File: src/rtl/shift_arb_pkg.sv
// shift_arb_pkg: shared widths, shift direction/type encodings and output-stage states for shift_arbiter
package shift_arb_pkg;
  localparam int DATA_W = 8;
  localparam int SHAMT_W = 3;
  localparam logic DIR_LEFT = 1'b0;
  localparam logic DIR_RIGHT = 1'b1;
  localparam logic SH_LOGIC = 1'b0;
  localparam logic SH_ARITH = 1'b1;
  typedef enum logic {EMPTY, FULL} out_state_t;
endpackage

File: src/rtl/shift_core.sv
// shift_core: combinational 8-bit shifter (din, shamt, lr 0=left/1=right, al 0=logical/1=arithmetic -> dout)
module shift_core
  import shift_arb_pkg::*;
(
  input  logic [DATA_W-1:0]  din,
  input  logic [SHAMT_W-1:0] shamt,
  input  logic               lr,
  input  logic               al,
  output logic [DATA_W-1:0]  dout
);
  logic fill;
  logic [2*DATA_W-1:0] ext;
  always_comb begin
    fill = (lr == DIR_RIGHT) && (al == SH_ARITH) && din[DATA_W-1];
    ext = {{DATA_W{fill}}, din} >> shamt;
    dout = (lr == DIR_RIGHT) ? ext[DATA_W-1:0] : din << shamt;
  end
endmodule

File: src/rtl/shift_arbiter.sv
// shift_arbiter: round-robin share of one shift_core among NREQ valid/ready requesters into a 1-entry resp stage (clk, rst, req_valid/ready/din/shamt/lr/al, resp_valid/ready/id/dout; stat_grant_cnt when SHIFT_ARB_STATS_EN is defined)
module shift_arbiter
  import shift_arb_pkg::*;
#(
  parameter int NREQ = 4,
  parameter int ID_W = $clog2(NREQ)
) (
  input  logic                      clk,
  input  logic                      rst,
  input  logic [NREQ-1:0]           req_valid,
  output logic [NREQ-1:0]           req_ready,
  input  logic [NREQ*DATA_W-1:0]    req_din,
  input  logic [NREQ*SHAMT_W-1:0]   req_shamt,
  input  logic [NREQ-1:0]           req_lr,
  input  logic [NREQ-1:0]           req_al,
  output logic                      resp_valid,
  input  logic                      resp_ready,
  output logic [ID_W-1:0]           resp_id,
  output logic [DATA_W-1:0]         resp_dout
`ifdef SHIFT_ARB_STATS_EN
  ,
  output logic [NREQ*16-1:0]        stat_grant_cnt
`endif
);
  out_state_t st;
  logic [ID_W-1:0] rr_ptr, win;
  logic found, can_accept, xfer;
  logic [DATA_W-1:0] sh;
  always_comb begin
    win = '0;
    found = 1'b0;
    for (int k = 0; k < NREQ; k++)
      if (!found && req_valid[(int'(rr_ptr) + k) % NREQ]) begin
        found = 1'b1;
        win = ID_W'((int'(rr_ptr) + k) % NREQ);
      end
  end
  assign resp_valid = st == FULL;
  assign can_accept = !resp_valid || resp_ready;
  assign req_ready = (found && can_accept && !rst) ? NREQ'(1) << win : '0;
  assign xfer = |req_ready;
  shift_core u_core (
    .din  (req_din[int'(win)*DATA_W +: DATA_W]),
    .shamt(req_shamt[int'(win)*SHAMT_W +: SHAMT_W]),
    .lr   (req_lr[win]),
    .al   (req_al[win]),
    .dout (sh)
  );
  always_ff @(posedge clk)
    if (rst) begin
      st <= EMPTY;
      resp_dout <= '0;
      resp_id <= '0;
      rr_ptr <= '0;
    end else if (xfer) begin
      st <= FULL;
      resp_dout <= sh;
      resp_id <= win;
      rr_ptr <= (win == ID_W'(NREQ - 1)) ? '0 : win + ID_W'(1);
    end else if (resp_ready) st <= EMPTY;
`ifdef SHIFT_ARB_STATS_EN
  always_ff @(posedge clk)
    for (int i = 0; i < NREQ; i++)
      if (rst) stat_grant_cnt[i*16 +: 16] <= '0;
      else if (req_ready[i] && stat_grant_cnt[i*16 +: 16] != 16'hFFFF)
        stat_grant_cnt[i*16 +: 16] <= stat_grant_cnt[i*16 +: 16] + 16'd1;
`endif
endmodule

File: config.mk
export PLATFORM = ihp-sg13g2
export DESIGN_NAME = shift_arbiter
export DESIGN_NICKNAME = d
export VERILOG_FILES = /design/src/rtl/shift_arb_pkg.sv /design/src/rtl/shift_core.sv /design/src/rtl/shift_arbiter.sv
export SDC_FILE = /design/constraint.sdc
export NUM_CORES = 1
export LEC_CHECK = 0
export BUFFER_PORTS_ARGS = -buffer_cell sg13g2_buf_4
export CORE_MARGIN = 20
export CORE_UTILIZATION = 48
export CTS_CLUSTER_DIAMETER = 50
export DETAILED_ROUTE_END_ITERATION = 8
export HOLD_SLACK_MARGIN = 0.03
export PLACE_DENSITY = 0.81
export SYNTH_ARGS = -nofsm -noshare
export SYNTH_HDL_FRONTEND = slang
export SYNTH_SLANG_ARGS = --single-unit
File: constraint.sdc
create_clock -name clk -period 2.6 [get_ports clk]
set_clock_uncertainty 0.2 [all_clocks]
set_input_delay 0.13 -clock clk [delete_from_list [all_inputs] [get_ports clk]]
set_output_delay 0.13 -clock clk [all_outputs]
set_load 0.02 [all_outputs]
==> metrics, run 1 <==
Clock Latency Late Sink=approximately 180 ps; vias in the first global route=between 1500 and 2000; unrepaired setup endpoints after global routing=false; syn_area_per_cell=between 15 and 20 um2; area of the multi-input gates=approximately 0.0020 mm2; Leak=152.5 nW; Startpoint Class=flop; Via density=a little under 6; CTS Sinks=13; Die X=between 100 and 150 um; fin util=slightly below 70%; Synth Register Bits=13; global-route wire length before repair=~12000 um; CTS tree=built; status=finished clean; largest net degree at the start of global routing=9; Net Sw Power=0.2853 mW; final instance area=around 0.0042 mm2; Nets=roughly 350; Ports=between 70 and 80; Peak supply drop=between 1 and 1.5 mV; Rows=20; fmax=roughly 0.46 GHz; setup TNS=0 ps; cell count after synthesis=about 200; worst hold margin=around 80 ps; max-fanout violation count=0; Yosys warning count=1; Die Area=about 0.015 mm2; Finished Layout Cells=a little under 300; layout cell share with drive strength beyond 1=between 20% and 30%; Sequential Area=around 640 um2; antenna violations before repair=0; Core Box Area=between 0.006 and 0.007 mm2; Yosys cell types=31; DR WL/cell=between 20 and 30 um; Pwr Total=approximately 0.92 mW; Post-CTS Setup Inserts=0; Least-Margin Pin Slew=between 300 and 400 ps; Placed Cells=283; worst endpoint data arrival time=about 2100 ps; worst hold path class=in2reg; H-tree depth=1; commonest non-fill, non-tap cell in the layout=buf_4; Final Wtd Congestion=~0.63; drt drc=0; combinational share of power=a little over half; most frequent cells in the layout=buf_4, inv_1, nor2_1; initial drt markers=approximately 140; Max Cap Violations=0; net switching fraction of the power=a little under a third; Slew headroom=between 80 and 90%; Clk Tree Root Cell=buf_4; Total Wirelength=roughly 7700 um; placed inst area=around 0.004 mm2; Tmin final=roughly 2200 ps; post-placement setup slack=between 400 and 500 ps; period utilization=between 80% and 90%; hpwl dp=6737 um; Via Count=between 1500 and 2000; area delta synth->final=32.45%; final setup margin=402.3 ps; initial core utilization=between 50% and 60%; Power Internal=0.6339 mW; drt pass-1 iters=4; worst-path maximum fanout=8; # port buffers=73; clk slew on worst S/H paths=50 ps; setup violators final=0; crit path capture type=flop; Flop pwr share=between 30 and 40%; GRT Util Overall=7.428%; Num CTS Buffers=3; fillers=just over 300; Clk pwr share=under 10%; GR Overflow Total=0; Crit Path Class=reg2reg; cell area after synthesis=0.003143 mm2; Routed Antenna Nets=0; Max Transition Viols Final=0; antenna cells=0; Critical Path RT=between 2000 and 2500 ps; Final Hold Fails=0; Well Taps=0; register area share after synthesis=between 20% and 30%; clock buffer depth=2; die boundary height=120.9 um; P per Cell Area=approximately 220 mW/mm2
-- layout make-up --
class / count / share of cell area (%)
Inverter: 20 / 2.616
Multi-Input combinational cell: 146 / 49.04
Tie cell: 13 / 2.267
Clock buffer: 3 / 1.046
Sequential cell: 13 / 15.30
Clock inverter: 1 / 0.1308
Timing Repair Buffer: 93 / 29.60
-- metal layers --
metal | wire [um] | part of all wire (%) | vias to the layer above | global-route usage, %
Metal1 | - | - | 909 | -
Metal2 | 3624 | 47 | 744 | 17.10
Metal3 | 3949 | 51 | 35 | 13.06
Metal5 | 0 | 0 | - | 0
Metal4 | 138 | 1.8 | 0 | 0
-- final timing paths --
path | startpoint | endpoint | slack [ps] | depth (start not counted)
setup reg to reg | rr_ptr[1]$_SDFFE_PP0P_ | resp_dout[2]$_SDFFE_PP0P_ | 400 | 10
hold reg to reg | rr_ptr[0]$_SDFFE_PP0P_ | rr_ptr[0]$_SDFFE_PP0P_ | 100 | 2
setup / recovery | rr_ptr[1]$_SDFFE_PP0P_ | resp_dout[2]$_SDFFE_PP0P_ | 400 | 10
hold / removal | req_valid[3] | resp_valid$_SDFFE_PP0P_ | 80 | 4
-- kinds of logic after synthesis --
family,share of synthesized area [%]
AOI/OAI and AO/OA,13.91
DFF,20.27
xor gates and xnor gates,0.4619
and+or+nand+nor,18.36
other,0.2310
buffers and inverters,14.55
muxes,32.22
-- flip-flops by register name, summed over array words and instances, names as in the netlist --
register and cells:
resp_dout 8, resp_id 2, rr_ptr 2, resp_valid 1
-- synth_stat cells --
cell type / n / share of area [%]
mux2_1: 19 / 11
nand3_1: 3 / 0.87
nor2b_1: 7 / 2.0
nor3_2: 1 / 0.52
a21oi_1: 11 / 3.2
mux4_1: 17 / 21
nor2_1: 21 / 4.9
and3_1: 1 / 0.40
a22oi_1: 8 / 2.8
a21o_1: 2 / 0.81
and2_1: 7 / 2.0
or4_1: 1 / 0.46
dfrbpq_1: 13 / 20
nand2b_2: 1 / 0.46
or2_1: 2 / 0.58
a221oi_1: 7 / 3.2
inv_1: 20 / 3.5
buf_4: 2 / 0.92
or3_1: 1 / 0.40
tiehi: 1 / 0.23
nor4_1: 1 / 0.35
nor3_1: 8 / 2.3
buf_1: 2 / 0.46
nand2b_1: 2 / 0.58
a21oi_2: 1 / 0.46
buf_16: 1 / 1.4
o21ai_1: 12 / 3.5
buf_8: 11 / 8.3
xor2_1: 1 / 0.46
nand2_1: 11 / 2.5
mux2_2: 1 / 0.64
-- critical path: stages (launching register included) --
cell and delay [ps]:
dfrbpq_1 240, mux2_1 180, a221oi_1 130, buf_2 160, buf_2 190, buf_2 160
mux4_1 300, mux2_1 170, mux2_1 120, mux2_1 110, a21o_1 110
-- what timing repair did --
action | 4_1_cts | 5_1_grt
hold endpoints to repair | 3 | 0
setup endpoints to repair | 0 | 0
gates resized for setup | 0 | 0
hold buffers | 2 | 0
-- power by group through the flow --
stage          combinational [mW]  clock [mW]  sequential, mW
6_report                    0.503      0.0873           0.329
5_1_grt                     0.542      0.0973           0.331
4_1_cts                     0.501      0.0885           0.329
3_5_place_dp                0.498           0           0.333
3_3_place_gp                0.490           0           0.332
2_1_floorplan               0.384           0           0.347
(Power assumes the default switching activity.)
==> run 2, diff against run 1 <==
ABC_AREA = 1   (was not set)
PLACE_DENSITY = 0.8   (was 0.81)
clock period = 2.2 ns   (was 2.6 ns; I/O delays follow)
==> metrics, run 2 <==
failing checks=setup timing; Routed Antenna Nets=0 (unchanged); cell chain of the critical path=buf_8 > nand2_2 > nand2_2 > inv_1 > nand2_2 > nor2_1 > nand2_2 > nand3_1 > nand2_2 > buf_1 > nor2_2 > nand2_2 > o21ai_1 > nor2_2 > inv_4 > buf_1 > nor2_1 > nor2b_1 > nor2_1 > nor2_1 > nor2_1 > nor2_1; drt drc=0 (unchanged); Ports=74 (unchanged); clk slew on worst S/H paths=50 ps (about the same); cell count after synthesis=340 (+73%); Post-synth top cells=nand2_1, nor2_1, inv_1; Crit Path Class=reg2reg; Finished Layout Cells=480 (+66%); Nets=540 (+55%); CP max-delay cell=dfrbpq_2; Synth area leaders=nand2_1, dfrbpq_1, nor2_1, nand3_1, a21oi_1; Die X=123.4 um (+2.1%); Total Wirelength=9728 um (+26%); period utilization=104.3% (+20 points); GR Overflow Total=0 (unchanged); max-fanout violation count=0 (unchanged); antenna cells=0 (unchanged); Max Cap Violations=0 (unchanged); crit path buf inv count=5 (+2); cell area after synthesis=0.003342 mm2 (+6.4%); Tmin final=2295 ps (+97.21 ps); Clk Tree Root Cell=buf_4; Max Transition Viols Final=0 (unchanged); initial core utilization=50.70% (-0.85 points); register area share after synthesis=19.06% (-1.2 points); worst hold path class=reg2reg; Startpoint Class=flop; CTS tree=built; Rows=21 (+5.0%); setup violators final=7 (+7); initial drt markers=133 (-4.3%); area delta synth->final=54.83%; fmax=0.4357 GHz (-4.2%); crit path capture type=flop; unrepaired setup endpoints after global routing=true; Final Hold Fails=0 (unchanged); Num CTS Buffers=3 (unchanged); CTS Sinks=13 (unchanged); layout cell share with drive strength beyond 1=32.29% (+2.9 points); min-delay src=resp_dout[1]$_SDFFE_PP0P_; Yosys cell types=26 (-16%); most common cell in the netlist=nand2_1; # port buffers=73 (unchanged); delay-heaviest family, CP=simple AND/OR/NAND/NOR gates; hpwl dp=7630 um (+13%); reg2reg start=rr_ptr[0]$_SDFFE_PP0P_; die boundary height=123.4 um (+2.1%); Well Taps=0 (unchanged); largest net degree at the start of global routing=9 (unchanged); Synth Register Bits=13 (unchanged); syn_area_per_cell=9.830 um2 (-39%); post-synth top area cell=nand2_1; Clock Latency Late Sink=170 ps (about the same); H-tree depth=1 (unchanged); Worst path max stage delay=240 ps (-60 ps); status=finished, violations left; Final Wtd Congestion=0.6132 (-2.5%); most flop-heavy register=resp_dout; GRT Util Overall=8.193% (+0.76 points); Placed Cells=447 (+58%); crit path from=rr_ptr[0]$_SDFFE_PP0P_; final setup margin=-94.90 ps (-497.2 ps); Least-Margin Pin Slew=192.1 ps (-129.5 ps); Via Count=2553 (+51%); Critical Path RT=2050 ps (-420 ps); global-route wire length before repair=14640 um (+22%); Slew headroom=92.34% (+5.2 points); most frequent cells in the layout=nand2_1, buf_4, buf_1; vias in the first global route=2444 (+34%); drt pass-1 iters=4 (unchanged); top_reg_cell synth=dfrbpq_1; clock buffer depth=2 (unchanged); share of the synthesized area in the top cell type=21.50% (+0.89 points); Die Area=0.01524 mm2 (+4.2%); Via density=5.319 (-8.9%); Core Box Area=0.006592 mm2 (+8.1%); largest registers in the final layout=resp_dout (8), resp_id (2), rr_ptr (2); antenna violations before repair=0 (unchanged); Yosys warning count=1 (unchanged); worst endpoint data arrival time=2150 ps (+90 ps); DR WL/cell=20.27 um (-24%); worst-path maximum fanout=6 (-2); max reg flops=8 (unchanged)
[run 2: cell types whose count changed after synthesis, sizes merged, moves of 6 or more]
cell | before | now
buf | 16 | 10
inv | 20 | 37
mux4 | 17 | 0
nor2b | 7 | 23
mux2 | 20 | 0
a221oi | 7 | 0
nand2 | 11 | 106
nor2 | 21 | 51
nand3 | 3 | 33
nor3 | 9 | 15
a21oi | 12 | 23
[run 2: per-stage QoR]
step | setup slack, ps | utilization [%] | instance area (um2) | hold WS (ps) | TNS, ps
2_1_floorplan | 253.8 | - | 3429 | -37.28 | 0
3_3_place_gp | 6.423 | 69.53 | 4583 | 61.76 | 0
3_5_place_dp | -25.01 | 69.53 | 4583 | 60.32 | -68.63
4_1_cts | 1.158 | 72.17 | 4757 | 109.8 | 0
5_1_grt | -285.5 | 78.50 | 5175 | 141.5 | -1802
6_report | -94.90 | 78.50 | 5175 | 116.9 | -532.4
[run 2: final timing paths]
kind	endpoint	slack, ps	depth (start not counted)
min reg2reg	resp_dout[1]$_SDFFE_PP0P_	120	2
max reg2reg	resp_dout[4]$_SDFFE_PP0P_	-90	22
max	resp_dout[4]$_SDFFE_PP0P_	-90	22
min	resp_dout[1]$_SDFFE_PP0P_	120	2
[run 2: cells by family (layout without fill, tap and decap cells)]
| group | Yosys count | count (layout) | synth area share, % |
|---|---|---|---|
| AOI/OAI and AO/OA | 40 | 40 | 11.12 |
| and+or+nand+nor | 237 | 237 | 57.82 |
| xor gates and xnor gates | 2 | 2 | 0.8687 |
| buffers and inverters | 47 | 175 | 10.91 |
| DFF | 13 | 13 | 19.06 |
| other | 1 | 13 | 0.2172 |
[run 2: cell type report]
type,count,area (um2)
Inverter,37,223.2
Multi-Input combinational cell,279,2482
Clock inverter,1,5.443
Sequential cell,13,638.7
Clock buffer,3,43.55
Fill cell,299,1417
Timing Repair Buffer,134,1687
Tie cell,13,94.35
[run 2: routing by layer]
metal / wire length, um / vias up / GRT usage, %
Metal5: 0 / - / 0
Metal4: 543 / 0 / 0
Metal3: 4270 / 111 / 13.31
Metal2: 4913 / 1083 / 20.30
Metal1: - / 1359 / -
[run 2: repair_timing]
| action | in CTS | in global routing |
|---|---|---|
| endpoints found under the setup margin | 8 | 8 |
| hold buffers | 2 | 0 |
| setup buffers | 8 | 19 |
| resized for setup | 5 | 52 |
| endpoints found under the hold margin | 5 | 0 |
| pin swaps | 4 | 20 |
[run 2: worst register-to-register path, stage delays in order (launching register included)]
cell      delay (ps)
dfrbpq_2         240
buf_8            100
nand2_2           50
nand2_2           80
inv_1             50
nand2_2           70
nor2_1           100
nand2_2           70
nand3_1           60
nand2_2          140
buf_1            110
nor2_2           140
nand2_2           70
o21ai_1           60
nor2_2           110
inv_4             60
buf_1            130
nor2_1            60
nor2b_1           90
nor2_1            50
nor2_1            60
nor2_1            40
nor2_1            40
Power of run 2 is not shown: default switching activity piles up to over one toggle a cycle in this logic, so the estimate is an artifact.
==> run 3, diff against run 2 <==
ABC_AREA = not set   (was 1)
PLACE_DENSITY = 0.81   (was 0.8)
==> metrics, run 3 (synthesis results as in run 1) <==
Slew headroom=88.66% (-3.7 points); Final Wtd Congestion=0.6143 (+0.18%); DR WL/cell=25.44 um (+26%); Peak supply drop=2.257 mV; largest net degree at the start of global routing=9 (unchanged); area delta synth->final=34.58%; Rows=20 (-4.8%); Well Taps=0 (unchanged); period utilization=94.43% (-9.9 points); net switching fraction of the power=between 30% and 40%; Total Wirelength=7506 um (-23%); Critical Path RT=2060 ps (about the same); Flop pwr share=~36%; status=finished clean; crit path capture type=flop; antenna cells=0 (unchanged); Clk pwr share=9.3%; fin util=69.38% (-9.1 points); worst hold path class=in2reg; setup violators final=0 (-7); GR Overflow Total=0 (unchanged); Die Area=0.01462 mm2 (-4.1%); antenna violations before repair=0 (unchanged); clock buffer depth=2 (unchanged); setup TNS=0 ps (+532.4 ps); most flop-heavy register=resp_dout; Max Cap Violations=0 (unchanged); initial core utilization=51.55% (+0.85 points); final instance area=0.004229 mm2 (-18%); worst endpoint data arrival time=1940 ps (-210 ps); Placed Cells=287 (-36%); post-placement setup slack=65.00 ps (+90.01 ps); combinational share of power=55.3%; initial drt markers=124 (-6.8%); final setup margin=122.6 ps (+217.5 ps); Core Box Area=0.006096 mm2 (-7.5%); P per Cell Area=258.7 mW/mm2; Clk Tree Root Cell=buf_4; Sequential Area=636.9 um2 (-0.28%); fillers=312 (+4.3%); Die X=120.9 um (-2.0%); most frequent cells in the layout=buf_4, inv_1, nor2_1; Pwr Total=between 1 and 1.5 mW; max-fanout violation count=0 (unchanged); Net Sw Power=around 0.34 mW; die boundary height=120.9 um (-2.0%); Power Internal=roughly 0.76 mW; CTS Sinks=13 (unchanged); worst hold margin=52.26 ps (-64.68 ps); worst-path maximum fanout=8 (+2); Leak=148.1 nW; area of the multi-input gates=0.002041 mm2 (-18%); fmax=0.4814 GHz (+10%); layout cell share with drive strength beyond 1=29.49% (-2.8 points); Num CTS Buffers=3 (unchanged); largest registers in the final layout=resp_dout (8), resp_id (2), rr_ptr (2); Ports=74 (unchanged); global-route wire length before repair=11820 um (-19%); Via Count=1736 (-32%); commonest non-fill, non-tap cell in the layout=buf_4; Tmin final=2077 ps (-217.5 ps); Startpoint Class=flop; Clock Latency Late Sink=170 ps (about the same); CTS tree=built; Nets=355 (-34%); # port buffers=73 (unchanged); Routed Antenna Nets=0 (unchanged); drt pass-1 iters=4 (unchanged); Least-Margin Pin Slew=284.3 ps (+92.13 ps); Crit Path Class=reg2reg; unrepaired setup endpoints after global routing=false; Final Hold Fails=0 (unchanged); vias in the first global route=1886 (-23%); drt drc=0 (unchanged); H-tree depth=1 (unchanged); placed inst area=0.004131 mm2 (-9.9%); clk slew on worst S/H paths=50 ps (about the same); Finished Layout Cells=295 (-39%); Max Transition Viols Final=0 (unchanged); hpwl dp=6564 um (-14%); GRT Util Overall=7.242% (-0.95 points); max reg flops=8 (unchanged); Via density=5.885 (+11%)
[run 3: critical path, stage by stage, from the launching register on]
cell and delay, ps:
dfrbpq_1 240, mux2_1 180, a221oi_1 130, buf_2 120, buf_8 90, buf_2 150, mux4_1 310, mux2_1 170
mux2_1 130, mux2_1 120, a21o_1 110
[run 3: what timing repair did]
| item | in CTS | in global routing |
|---|---|---|
| hold buffers | 2 | 0 |
| endpoints found under the setup margin | 0 | 5 |
| hold endpoints to repair | 3 | 0 |
| setup buffers | 0 | 2 |
| gates resized for setup | 0 | 0 |
[run 3: worst paths after layout]
path	from	to	slack [ps]	cells past startpoint
setup / recovery	rr_ptr[1]$_SDFFE_PP0P_	resp_dout[2]$_SDFFE_PP0P_	120	10
hold / removal	req_valid[3]	resp_valid$_SDFFE_PP0P_	50	4
setup reg to reg	rr_ptr[1]$_SDFFE_PP0P_	resp_dout[2]$_SDFFE_PP0P_	120	10
hold reg to reg	resp_dout[5]$_SDFFE_PP0P_	resp_dout[5]$_SDFFE_PP0P_	110	2
[run 3: area by class of cell]
cell class	count	share of cell area, %
clock buffer	3	1.030
clock inverter	1	0.1287
inverter	20	2.574
multi-input combinational	146	48.26
sequential	13	15.06
tie	13	2.231
timing repair buffer	99	30.72
[run 3: metal layers]
| layer | vias up | wire length, um | track usage (%) |
|---|---|---|---|
| Metal5 | - | 0 | 0 |
| Metal4 | 0 | 159 | 0 |
| Metal3 | 28 | 3979 | 13.16 |
| Metal2 | 787 | 3367 | 16.10 |
| Metal1 | 921 | - | - |
[run 3: power groups by stage]
stage | combinational, mW | sequential, mW | clock [mW]
after floorplan | 0.454 | 0.410 | 0
after global placement | 0.589 | 0.392 | 0
after detailed placement | 0.599 | 0.393 | 0
after CTS | 0.602 | 0.389 | 0.105
after global routing | 0.653 | 0.391 | 0.117
final | 0.605 | 0.388 | 0.102
